**src/rtl/controle_balanca_if.sv**
```systemverilog
// Bundle between the load-cell sample source / display driver and the scale price sequencer.
interface controle_balanca_if #(parameter int LARG = 32);
    logic            amostra_ok;
    logic [LARG-1:0] peso_bruto;
    logic [LARG-1:0] preco_kg;
    logic            botao_tara;
    logic [LARG-1:0] saida_peso;
    logic [LARG-1:0] saida_preco;
    logic            valido;
    logic            ocupado;
    logic            estouro;

    modport master (
        output amostra_ok, peso_bruto, preco_kg, botao_tara,
        input  saida_peso, saida_preco, valido, ocupado, estouro
    );

    modport slave (
        input  amostra_ok, peso_bruto, preco_kg, botao_tara,
        output saida_peso, saida_preco, valido, ocupado, estouro
    );
endinterface

```
**src/rtl/controle_balanca.sv**
```systemverilog
// Scale price sequencer: tare, stability detection, then price = net*price/ESCALA computed
// with a shift-add multiplier followed by a restoring divider.
//
// state   | meaning
// OCIOSO  | after reset, waiting for the first sample
// ESTAVEL | counting consecutive samples within TOL of the previous one
// MULT    | LARG shift-add steps, one multiplier bit per cycle
// DIV     | 2*LARG restoring-division steps, one quotient bit per cycle
// PRONTO  | result shown, left when a sample moves beyond TOL
module controle_balanca #(
    parameter int LARG      = 32,
    parameter int TOL       = 2,
    parameter int N_ESTAVEL = 4,
    parameter int ESCALA    = 1000
) (
    input logic               clk,
    input logic               rst,
    controle_balanca_if.slave bus
);
    localparam int CW = $clog2(N_ESTAVEL + 1);
    localparam int BW = $clog2(2 * LARG);

    typedef enum logic [2:0] {OCIOSO, ESTAVEL, MULT, DIV, PRONTO} estado_t;

    estado_t           estado, prox;
    logic [LARG-1:0]   tara, ref_peso, liq_lat, mplier, resto;
    logic [CW-1:0]     cnt, cnt_prox;
    logic [BW-1:0]     cnt_bits;
    logic [2*LARG-1:0] mcand, prod, quoc;

    logic [LARG-1:0]   dif, liq;
    logic              dentro_tol, tara_ok, amostra_valida, atinge_n;
    logic [LARG:0]     trial, sub;
    logic              q_bit, estouro_prox;
    logic [2*LARG-1:0] quoc_prox;

    always_comb begin
        dif            = (bus.peso_bruto >= ref_peso) ? bus.peso_bruto - ref_peso
                                                      : ref_peso - bus.peso_bruto;
        dentro_tol     = (dif <= LARG'(TOL));
        liq            = (bus.peso_bruto >= tara) ? bus.peso_bruto - tara : '0;
        tara_ok        = bus.botao_tara && (estado == OCIOSO || estado == ESTAVEL || estado == PRONTO);
        amostra_valida = bus.amostra_ok && !tara_ok;
        // cnt==0 means no reference yet (fresh after tare), so the sample starts a new run
        cnt_prox       = (cnt == '0 || !dentro_tol) ? CW'(1) : cnt + CW'(1);
        atinge_n       = (cnt_prox == CW'(N_ESTAVEL));
        trial          = {resto, prod[2*LARG-1]};
        q_bit          = (trial >= (LARG+1)'(ESCALA));
        sub            = trial - (LARG+1)'(ESCALA);
        quoc_prox      = {quoc[2*LARG-2:0], q_bit};
        estouro_prox   = |quoc_prox[2*LARG-1:LARG];
    end

    always_ff @(posedge clk) begin
        if (rst) estado <= OCIOSO;
        else     estado <= prox;
    end

    always_comb begin
        prox = estado;
        case (estado)
            OCIOSO:  if (tara_ok || amostra_valida) prox = ESTAVEL;
            ESTAVEL: if (amostra_valida && atinge_n) prox = MULT;
            MULT:    if (cnt_bits == '0) prox = DIV;
            DIV:     if (cnt_bits == '0) prox = PRONTO;
            PRONTO:  if (tara_ok || (amostra_valida && !dentro_tol)) prox = ESTAVEL;
            default: prox = OCIOSO;
        endcase
    end

    always_ff @(posedge clk) begin
        if (rst) begin
            tara            <= '0;
            ref_peso        <= '0;
            liq_lat         <= '0;
            cnt             <= '0;
            cnt_bits        <= '0;
            mplier          <= '0;
            mcand           <= '0;
            prod            <= '0;
            resto           <= '0;
            quoc            <= '0;
            bus.saida_peso  <= '0;
            bus.saida_preco <= '0;
            bus.valido      <= 1'b0;
            bus.ocupado     <= 1'b0;
            bus.estouro     <= 1'b0;
        end else begin
            bus.ocupado <= (prox == MULT) || (prox == DIV);
            case (estado)
                OCIOSO, ESTAVEL, PRONTO: begin
                    if (tara_ok) begin
                        tara       <= bus.peso_bruto;
                        cnt        <= '0;
                        bus.valido <= 1'b0;
                    end else if (amostra_valida) begin
                        if (estado == OCIOSO) begin
                            ref_peso <= bus.peso_bruto;
                            cnt      <= CW'(1);
                        end else if (estado == ESTAVEL) begin
                            ref_peso <= bus.peso_bruto;
                            cnt      <= cnt_prox;
                            if (atinge_n) begin
                                liq_lat  <= liq;
                                mplier   <= bus.preco_kg;
                                mcand    <= {{LARG{1'b0}}, liq};
                                prod     <= '0;
                                cnt      <= '0;
                                cnt_bits <= BW'(LARG - 1);
                            end
                        end else if (!dentro_tol) begin
                            ref_peso   <= bus.peso_bruto;
                            cnt        <= CW'(1);
                            bus.valido <= 1'b0;
                        end
                    end
                end
                MULT: begin
                    if (mplier[0]) prod <= prod + mcand;
                    mcand  <= mcand << 1;
                    mplier <= mplier >> 1;
                    if (cnt_bits == '0) begin
                        cnt_bits <= BW'(2 * LARG - 1);
                        resto    <= '0;
                        quoc     <= '0;
                    end else begin
                        cnt_bits <= cnt_bits - BW'(1);
                    end
                end
                DIV: begin
                    resto    <= q_bit ? sub[LARG-1:0] : trial[LARG-1:0];
                    prod     <= prod << 1;
                    quoc     <= quoc_prox;
                    cnt_bits <= cnt_bits - BW'(1);
                    if (cnt_bits == '0) begin
                        bus.saida_peso  <= liq_lat;
                        bus.saida_preco <= estouro_prox ? '1 : quoc_prox[LARG-1:0];
                        bus.estouro     <= estouro_prox;
                        bus.valido      <= 1'b1;
                    end
                end
                default: ;
            endcase
        end
    end
endmodule
```
**src/flat_wrapper.sv**
```systemverilog
// flat-port wrapper written by rule: the top's interface ports become plain ports
module controle_balanca_flat 
#(
    parameter int LARG      = 32,
    parameter int TOL       = 2,
    parameter int N_ESTAVEL = 4,
    parameter int ESCALA    = 1000
)
  (clk, rst, bus_amostra_ok, bus_peso_bruto, bus_preco_kg, bus_botao_tara, bus_saida_peso, bus_saida_preco, bus_valido, bus_ocupado, bus_estouro);
  controle_balanca_if #(.LARG(LARG)) bus_i ();
  input logic clk;
  input logic rst;
  input wire logic [$bits(bus_i.amostra_ok)-1:0] bus_amostra_ok;
  input wire logic [$bits(bus_i.peso_bruto)-1:0] bus_peso_bruto;
  input wire logic [$bits(bus_i.preco_kg)-1:0] bus_preco_kg;
  input wire logic [$bits(bus_i.botao_tara)-1:0] bus_botao_tara;
  output wire logic [$bits(bus_i.saida_peso)-1:0] bus_saida_peso;
  output wire logic [$bits(bus_i.saida_preco)-1:0] bus_saida_preco;
  output wire logic [$bits(bus_i.valido)-1:0] bus_valido;
  output wire logic [$bits(bus_i.ocupado)-1:0] bus_ocupado;
  output wire logic [$bits(bus_i.estouro)-1:0] bus_estouro;
  assign bus_i.amostra_ok = bus_amostra_ok;
  assign bus_i.peso_bruto = bus_peso_bruto;
  assign bus_i.preco_kg = bus_preco_kg;
  assign bus_i.botao_tara = bus_botao_tara;
  assign bus_saida_peso = bus_i.saida_peso;
  assign bus_saida_preco = bus_i.saida_preco;
  assign bus_valido = bus_i.valido;
  assign bus_ocupado = bus_i.ocupado;
  assign bus_estouro = bus_i.estouro;
  controle_balanca #(.LARG(LARG), .TOL(TOL), .N_ESTAVEL(N_ESTAVEL), .ESCALA(ESCALA)) u_core (.clk(clk), .rst(rst), .bus(bus_i));
endmodule
```
**config.mk**
```make
export PLATFORM = ihp-sg13g2
export DESIGN_NAME = controle_balanca_flat
export DESIGN_NICKNAME = d
export VERILOG_FILES = /design/src/rtl/controle_balanca_if.sv /design/src/rtl/controle_balanca.sv /design/src/flat_wrapper.sv
export SDC_FILE = /design/constraint.sdc
export NUM_CORES = 1
export LEC_CHECK = 0
export ABC_AREA = 1
export BUFFER_PORTS_ARGS = -buffer_cell sg13g2_buf_2
export CAP_MARGIN = 20
export CORE_MARGIN = 35
export CORE_UTILIZATION = 50
export CTS_BUF_LIST = sg13g2_buf_2
export DETAILED_ROUTE_END_ITERATION = 16
export GPL_TIMING_DRIVEN = 0
export PLACE_DENSITY = 0.68
export SYNTH_ARGS = -nofsm -noshare
export SYNTH_HDL_FRONTEND = slang
export SYNTH_SLANG_ARGS = --single-unit
```
**constraint.sdc**
```tcl
create_clock -name clk -period 4.4 [get_ports clk]
set_input_delay 0.66 -clock clk [delete_from_list [all_inputs] [get_ports clk]]
set_output_delay 0.66 -clock clk [all_outputs]
set_load 0.02 [all_outputs]
```
==> metrics.txt, run 1 <==
die area about 150000 sq um; minimum clock period 4040 ps; Clock power frac 21.6%; slowest CP cell dfrbpq_1; Tightest Pin Transition 404 ps; Yosys cell types 37; Sw Ratio 19.8%; DR pass1 iterations 4; routed vias/inst roughly 5.7; worst vdd ir a little under 6 mV; initial DRC count ~1400; final wirelength 118 mm; Rel. slew slack a little over four fifths; DP HPWL 96.1 mm; cts bufs inserted about 120; Setup CP Type reg2reg; required time of the critical path 4930 ps; initial core utilization between 50% and 60%; synth warn 1; mux cell area share after synthesis 0%; crit start category flip-flop; Antenna Cells 0; post-synthesis xor/xnor area fraction 1.33%; CTS root buf buf_2; status finished, violations left; sequential element share of the synthesized area 41.8%; Clock Skews about 50 ps; Seq. cell area 21000 sq um; DRC errors left 0; Compound-Gate Fraction of Synth Area 21.4%; chip width 387 um; Max-Cap Viols 0; clock transition at the registers of the reported paths about 70 ps; Sink Count 429; count of final hold-check violations 0; drt wl/cell 24.9 um; Internal ~6200 uW; Worst Setup End Kind flip-flop; # fillers 5808; Ports between 100 and 150; Tap Cells 0; I/O Buffers 116; pins over their fanout limit 1; Cell Area, Synth between 50000 and 60000 sq um; gpl congestion about 0.5; Mapped Cells 3812; Pwr Density about 130 nW/um^2; Tot GR Track Use between 10% and 20%; Overall Power slightly below 8000 uW; Final nets 4749; Syn Area/Cell 13.2 sq um; CTS tree done; failing checks fanout limit; wire length of the first global-routing pass about 180 mm; placed cell areas approximately 56000 sq um; Worst EP arrival roughly 4600 ps; largest family of logic cells by synthesized area simple AND/OR/NAND/NOR gates; Slew Viols, Final 0; H-tree levels 4; initial antenna violation count 0; Overflow after GRT 0; largest net degree at the start of global routing 17; vias in the first global route ~26000; Clk Latency, worst-skew pair around 700 ps; die height between 300 and 400 um; fmax between 200 and 250 MHz; ys flop type dfrbpq_1; fin crit share 91.9%; Reg power frac roughly 69%; clk buf depth 3; Yosys reg bits about 430; Largest stage delay, worst path about 190 ps; Crit Path Max Fanout 8; combinational share of power about a tenth; Final setup viols 0; Detail Route Antenna Nets 0; multi-input logic area ~23000 sq um; std cell rows 83; Layout area overhead 15.1%; worst hold path class in2reg; DR vias between 20000 and 30000; share of cells above drive strength 1 11.2%; design area 57900 sq um; sw power around 1500 uW; core region area 99400 sq um; simple-gate area share of the yosys netlist about a quarter; Static Leakage about 2.8 uW
-- area by class of cell --
class,count,share of cell area [%]
Inverter,503,4.87
Tie cell,429,5.38
Timing Repair Buffer,316,4.95
Sequential cell,429,36.3
Multi-Input combinational cell,2658,40.3
Buffer,221,5.55
Clock buffer,129,2.02
Clock inverter,64,0.636
-- logic make-up after synthesis --
kind of cell | after synthesis
and+or+nand+nor | 1469
DFF | 429
buffers and inverters | 724
AOI/OAI and AO/OA | 1143
other | 1
xor gates and xnor gates | 46
-- worst max-delay path: cells and delay by family, from the launching register on --
kind	cells	cell delay [ps]
AO/OA/AOI/OAI	10	1130
AND/OR/NAND/NOR	18	1270
XOR/XNOR	1	170
flip-flops	1	190
buffers and inverters	12	1100
-- registers in the layout, summed over array words and instances (netlist names), 6 cells and up --
signal / count
u_core.mcand: 64
u_core.prod: 64
u_core.quoc: 63
u_core.bus.saida_peso: 32
u_core.bus.saida_preco: 32
u_core.liq_lat: 32
u_core.mplier: 32
u_core.ref_peso: 32
u_core.resto: 32
u_core.tara: 32
u_core.cnt_bits: 6
-- layer usage --
| layer | share of wire [%] | vias up | routed length, um | GRT usage, % |
|---|---|---|---|---|
| Metal3 | 47 | 578 | 55000 | 17.4 |
| Metal5 | 0.24 | - | 280 | 0.0773 |
| Metal4 | 3.7 | 9 | 4380 | 0.196 |
| Metal2 | 50 | 12200 | 58600 | 23.3 |
| Metal1 | - | 14200 | - | - |
-- timing repair --
item	in CTS	in global routing
setup buffers	7	19
hold buffers	0	2
hold endpoints to repair	0	2
endpoints found under the setup margin	225	223
pin swaps	5	19
gates resized for setup	36	57
-- metrics by stage --
step                setup WS, ps  hold WS (ps)  setup TNS, ps  std cells  util [%]
CTS                         3.31          91.3              0       4728      57.7
global placement            -267           268         -11250       4356      54.7
floorplan                    843           257              0       4240         -
global route               -9.86          22.4          -9.86       4749      58.2
finish                       357           194              0       4749      58.2
detailed placement         -1380           269        -233940       4528      56.0
-- synthesized netlist by cell type, types with 34 or more instances --
cell type  instances  area share (%)
xnor2_1           34            0.98
buf_1            109             1.6
dfrbpq_1         429              42
nand3_1          175             3.2
inv_1            477             5.2
nand2_1          495             7.1
nor2_1           473             6.8
nand2_2           49             1.1
nand2b_1          53            0.96
a21oi_1          622              11
o21ai_1          370             6.7
a22oi_1          115             2.5
nor2b_1          113             2.0
buf_8             68             3.2
-- layout by cell type, fill, tap and decap left out, types with 115 or more instances in the layout --
master,count
a22oi_1,115
nand3_1,175
tiehi,429
nand2_1,488
a21oi_1,619
buf_1,267
inv_1,532
dfrbpq_1,428
buf_2,276
nor2_1,467
o21ai_1,370
-- final timing paths --
check                           cells after the start  slack [ps]                        end                from
worst max-delay path                               41         360            u_core.prod[59]  u_core.ref_peso[1]
worst max register to register                     41         360            u_core.prod[59]  u_core.ref_peso[1]
worst min register to register                      2         260  u_core.bus.saida_peso[23]  u_core.liq_lat[23]
worst min-delay path                                3         190            u_core.tara[17]  bus_peso_bruto[17]
-- power by group through the flow --
| stage | Sequential [uW] | Combinational [uW] | Clock, uW |
|---|---|---|---|
| floorplan | 5380 | 510 | 0 |
| global placement | 5390 | 670 | 0 |
| detailed placement | 5390 | 698 | 0 |
| CTS | 5300 | 704 | 1660 |
| global route | 5290 | 813 | 1860 |
| finish | 5300 | 731 | 1660 |
(Power assumes the default switching activity.)
==> run 2: changes to the inputs <==
--- a/config.mk
+++ b/config.mk
@@ -12,7 +12,6 @@
 export CORE_UTILIZATION = 50
 export CTS_BUF_LIST = sg13g2_buf_2
 export DETAILED_ROUTE_END_ITERATION = 16
-export GPL_TIMING_DRIVEN = 0
 export PLACE_DENSITY = 0.68
 export SYNTH_ARGS = -nofsm -noshare
 export SYNTH_HDL_FRONTEND = slang
==> run 2 against run 1 <==
  * The flow still finishes with violations (fanout limit)
  * Via count down 5.6%
  * Flip-flop and latch count unchanged
  * First-iteration DRC count down 22%
  * Die area unchanged
  * Sequential share of layout area up 1.6 points
  * Register-to-register slack better by 80 ps
  * Largest power group unchanged
  * Cell count down 2.4%
==> metrics.txt, run 2 (synthesis gave the netlist of run 1 again) <==
drt wl/cell 21.4 um (-14%); Tap Cells 0 (unchanged); Slew Viols, Final 0 (unchanged); worst vdd ir 5.63 mV (-5.5%); Sw Ratio 19.5% (-0.26 points); std cell rows 83 (unchanged); DP HPWL 80.4 mm (-16%); Final nets 4633 (-2.4%); worst r2r src u_core.ref_peso[2]; largest net degree at the start of global routing 17 (unchanged); Worst EP arrival 4510 ps (-70 ps); sw power 1480 uW (-2.6%); share of cells above drive strength 1 9.26% (-1.9 points); Final setup viols 0 (unchanged); Rel. slew slack 83.9% (about the same); cts-stage hold buffer count 0 (unchanged); Crit Path Max Fanout 8 (unchanged); Reg power frac 69.8% (+0.9 points); commonest non-fill, non-tap cells in the layout 622 x a21oi_1, 531 x inv_1, 495 x nand2_1; core region area 99400 sq um (unchanged); Clock Skews 59.4 ps (+9.60 ps); die area 150000 sq um (unchanged); required time of the critical path 4950 ps (+20 ps); Overflow after GRT 0 (unchanged); failing checks fanout limit; worst hold stages 3 (unchanged); Cell Count Post-Placement 4438 (-2.0%); setup TNS 0 ps (unchanged); Tot GR Track Use 8.51% (-1.6 points); Tightest Pin Transition 403 ps (-1.01 ps); DR vias 25400 (-5.6%); combinational share of power 8.4% (-1.1 points); R2R depth 37 (-9.8%); Static Leakage 2.89 uW (+3.7%); Top Registers u_core.mcand: 64 flops, u_core.prod: 64 flops, u_core.quoc: 63 flops; worst hold path class in2reg; CTS root buf buf_2; hold_sp bus_peso_bruto[2]; commonest non-fill, non-tap cell in the layout a21oi_1; clk buf depth 3 (unchanged); R2R Setup Slk 440 ps (+80 ps); minimum clock period 3960 ps (-84.6 ps); most used cell, CP nand2_1; Setup CP Type reg2reg; DR pass1 iterations 5 (+1); beginning of the critical path u_core.ref_peso[2]; I/O Buffers 134 (+16%); pins over their fanout limit 1 (unchanged); Detail Route Antenna Nets 0 (unchanged); initial core utilization 50.6% (unchanged); chip width 387 um (unchanged); Layout area overhead 10.3%; routed vias/inst 5.49 (-3.3%); Ports 135 (unchanged); Largest stage delay, worst path 210 ps (+20 ps); Clock power frac 21.8% (+0.2 points); Internal 6110 uW (-0.97%); vias in the first global route 25800 (-2.1%); crit start category flip-flop; Pwr Density 137 nW/um^2 (+3.0%); initial antenna violation count 1 (+1); Hold EP u_core.tara[2]; Antenna Cells 0 (unchanged); initial DRC count 1085 (-22%); die height 387 um (unchanged); # fillers 5900 (+1.6%); H-tree levels 4 (unchanged); reg2reg end u_core.liq_lat[28]; Sink Count 429 (unchanged); clock transition at the registers of the reported paths 60 ps (about the same); count of final hold-check violations 0 (unchanged); CTS tree done; fin crit share 90.0% (-1.9 points); cts bufs inserted 124 (+0.81%); Post-Layout Cell Count 4634 (-2.4%); wire length of the first global-routing pass 157 mm (-12%); status finished, violations left; DRC errors left 0 (unchanged); Clk Latency, worst-skew pair 680 ps (-20 ps); unrepaired setup endpoints after global routing no; final wirelength 99.4 mm (-16%); Worst Setup End Kind flip-flop; gpl congestion 0.506 (+1.1%); fmax 253 MHz (+2.1%); slowest CP cell dfrbpq_1; Max-Cap Viols 0 (unchanged)
run 2: changes by cell type in the layout (fill, tap and decap cells not counted), moves of 2 or more:
cell           change
buf_8             -58
nor2_1             +6
a21oi_1            +3
buf_1             -25
inv_2              +3
nand2_2            -7
buf_2              +5
a21oi_2            -3
buf_16            -10
nand2_1            +7
dlygate4sd3_1      -2
nor2_2             -6
buf_4             -26
run 2: metal layers:
layer | GRT usage [%] | vias up | wire, um
Metal1 | - | 13900 | -
Metal2 | 19.1 | 11200 | 49500
Metal5 | 0 | - | 66
Metal3 | 15.3 | 379 | 47700
Metal4 | 0 | 9 | 2030
run 2: cell type report:
class / instances / area [sq um] / share of cell area [%]
Sequential cell: 429 / 21000 / 37.9
Multi-Input combinational cell: 2658 / 23200 / 41.9
Inverter: 503 / 2820 / 5.08
Clock buffer: 129 / 1170 / 2.11
Clock inverter: 66 / 385 / 0.694
Timing Repair Buffer: 420 / 3690 / 6.66
Tie cell: 429 / 3110 / 5.62
run 2: power by group through the flow:
stage                     combinational [uW]  clock [uW]  sequential (uW)
after global routing                     720        1870             5290
after CTS                                625        1670             5300
final                                    637        1650             5300
after global placement                   620           0             5390
after floorplan                          510           0             5380
after detailed placement                 622           0             5390
run 2: critical path: cells and delay by family, from the launching register on:
family,cells,cell delay (ps)
buffers and inverters,8,1000
AO/OA/AOI/OAI,7,850
AND/OR/NAND/NOR,22,1760
flip-flops,1,210
run 2: worst max path at each step:
stage,depth (start not counted),to
after floorplan,40,u_core.prod[63]
after global placement,36,u_core.prod[42]
after detailed placement,38,u_core.liq_lat[30]
after CTS,37,u_core.liq_lat[28]
after global routing,38,u_core.mcand[28]
final,37,u_core.liq_lat[28]
run 2: through the flow:
| step | cell area [sq um] | total power (uW) | worst slack (ps) | utilization (%) | hold slack, ps |
|---|---|---|---|---|---|
| final | 55400 | 7600 | 442 | 55.8 | 187 |
| after global routing | 55400 | 7880 | 31.5 | 55.8 | 50.6 |
| after CTS | 55400 | 7600 | 308 | 55.8 | 131 |
| after detailed placement | 53900 | 6010 | -182 | 54.2 | 275 |
| after global placement | 53900 | 6010 | 52.2 | 54.2 | 267 |
| after floorplan | 53400 | 5890 | 843 | - | 257 |
run 2: timing repair:
action | in CTS | in global routing
setup buffers | 0 | 1
setup endpoints to repair | 0 | 32
gates resized for setup | 0 | 2
==> run 3: changes to the inputs <==
--- a/config.mk
+++ b/config.mk
@@ -9,10 +9,9 @@
 export BUFFER_PORTS_ARGS = -buffer_cell sg13g2_buf_2
 export CAP_MARGIN = 20
 export CORE_MARGIN = 35
-export CORE_UTILIZATION = 50
+export CORE_UTILIZATION = 35
 export CTS_BUF_LIST = sg13g2_buf_2
 export DETAILED_ROUTE_END_ITERATION = 16
-export PLACE_DENSITY = 0.68
 export SYNTH_ARGS = -nofsm -noshare
 export SYNTH_HDL_FRONTEND = slang
 export SYNTH_SLANG_ARGS = --single-unit
==> run 3 against run 2 <==
  * The flow still finishes with violations (fanout limit)
  * Register-to-register slack got worse by 20 ps
  * Clock-buffer cell count is the same
  * Sequential share of layout area fell by 0.35 points
  * Via count rose by 0.41%
  * Power is 0.60% higher
  * Non-clock buffer count grew 18
  * Die area rose by 35%
  * Largest cell class unchanged
  * Wire length increased by 1.9%
  * Cell count rose by 0.58%
  * Global-route usage down 2.1 points
  * Highest routed layer unchanged
  * Core utilization down 16 points
==> metrics.txt, run 3 (synthesis gave the netlist of run 1 again) <==
worst vdd ir 7.80 mV (+39%); initial core utilization 35.5% (-15 points); design area 56000 sq um (+0.94%); Tap Cells 0 (unchanged); Final nets 4653 (+0.43%); Overflow after GRT 0 (unchanged); Final setup viols 0 (unchanged); Max-Cap Viols 0 (unchanged); CTS root buf buf_2; vias in the first global route 25700 (-0.64%); Tot GR Track Use 6.37% (-2.1 points); most used cell, CP nand2_1; DP HPWL 81.8 mm (+1.8%); largest net degree at the start of global routing 17 (unchanged); Rel. slew slack 70.3% (-14 points); Clock Skews 49.0 ps (-10.4 ps); commonest non-fill, non-tap cells in the layout 622 x a21oi_1, 536 x inv_1, 495 x nand2_1; number of setup buffers added after CTS 0 (unchanged); count of final hold-check violations 0 (unchanged); Ports 135 (unchanged); CTS tree done; clock transition at the registers of the reported paths 60 ps (about the same); fin crit share 90.5% (+0.52 points); cts bufs inserted 126 (+1.6%); cts-stage hold buffer count 0 (unchanged); I/O Buffers 134 (unchanged); placed cell areas 54300 sq um (+0.86%); gpl congestion 0.489 (-3.5%); Tightest Pin Transition 744 ps (+341 ps); routed vias/inst 5.48 (-0.17%); setup TNS 0 ps (unchanged); die area 202000 sq um (+35%); Worst Setup End Kind flip-flop; minimum clock period 3980 ps (+23.0 ps); Clk Latency, worst-skew pair 690 ps (about the same); share of cells above drive strength 1 9.78% (+0.53 points); wire length of the first global-routing pass 159 mm (+1.5%); H-tree levels 4 (unchanged); crit start category flip-flop; commonest non-fill, non-tap cell in the layout a21oi_1; Static Leakage 5.49 uW (+90%); worst hold path class in2reg; status finished, violations left; initial DRC count 1131 (+4.2%); clk buf depth 3 (unchanged); Pwr Density 137 nW/um^2 (-0.33%); Setup CP Type reg2reg; drt wl/cell 21.7 um (+1.4%); chip width 449 um (+16%); Antenna Cells 0 (unchanged); Crit Path Max Fanout 8 (unchanged); initial antenna violation count 1 (unchanged); Layout area overhead 11.3%; Slew Viols, Final 0 (unchanged); required time of the critical path 4950 ps (about the same); Sink Count 429 (unchanged); core region area 142000 sq um (+43%); std cell rows 99 (+19%); die height 449 um (+16%); Core Util, Final 39.5% (-16 points); fmax 251 MHz (-0.58%); Worst EP arrival 4540 ps (+30 ps); pins over their fanout limit 1 (unchanged); failing checks fanout limit; final wirelength 101 mm (+1.9%); slowest CP cell nor2_1; DR vias 25500 (+0.41%); Top Registers u_core.mcand: 64 flops, u_core.prod: 64 flops, u_core.quoc: 63 flops; DRC errors left 0 (unchanged); Detail Route Antenna Nets 0 (unchanged); # resized after CTS 0 (unchanged); unrepaired setup endpoints after global routing no; DR pass1 iterations 6 (+1); Largest stage delay, worst path 210 ps (about the same)
run 3: changes by cell type in the layout (fill, tap and decap cells not counted), moves of 3 or more:
cell / before / now
buf_1: 242 / 237
buf_4: 6 / 20
buf_8: 20 / 29
inv_1: 531 / 536
inv_4: 7 / 10
run 3: layout make-up:
cell class,instances,area [sq um]
timing repair buffer,438,4150
tie,429,3110
clock buffer,129,1170
inverter,503,2820
clock inverter,75,452
sequential,429,21000
multi-input combinational,2658,23200
fill,9293,85800
run 3: path summary, 6_finish.rpt:
kind	start	slack (ps)	endpoint	cells after the start
worst max-delay path	u_core.ref_peso[2]	420	u_core.ref_peso[9]	37
worst min-delay path	bus_peso_bruto[2]	190	u_core.tara[2]	3
worst max register to register	u_core.ref_peso[2]	420	u_core.ref_peso[9]	37
worst min register to register	u_core.cnt[2]	280	u_core.cnt[2]	1
run 3: metal layers:
layer / vias to the layer above / wire, um / track usage, %
Metal5: - / 14 / 0
Metal4: 2 / 2330 / 0.0204
Metal3: 368 / 46600 / 11.0
Metal2: 11200 / 52400 / 14.8
Metal1: 14000 / - / -
run 3: power by group:
group          total, uW  switching, uW  internal (uW)
logic                642            436            206
registers           5300           16.5           5290
clock network       1700           1060            633
run 3: critical path, delay by kind of cell (launching register included):
family	cells	cell delay (ps)
buf+inv	8	880
compound gates	9	1080
flops	1	190
xor+xnor	1	150
simple gates	19	1550
run 3: stage by stage:
stage | hold slack [ps] | setup WS, ps | total power [uW] | instances
3_3_place_gp | 267 | 19.3 | 6010 | 4456
2_1_floorplan | 257 | 843 | 5890 | 4240
5_1_grt | 7.11 | 29.4 | 7940 | 4661
4_1_cts | 107 | 462 | 7650 | 4661
3_5_place_dp | 268 | -88.6 | 6020 | 4457
6_report | 191 | 419 | 7640 | 4661
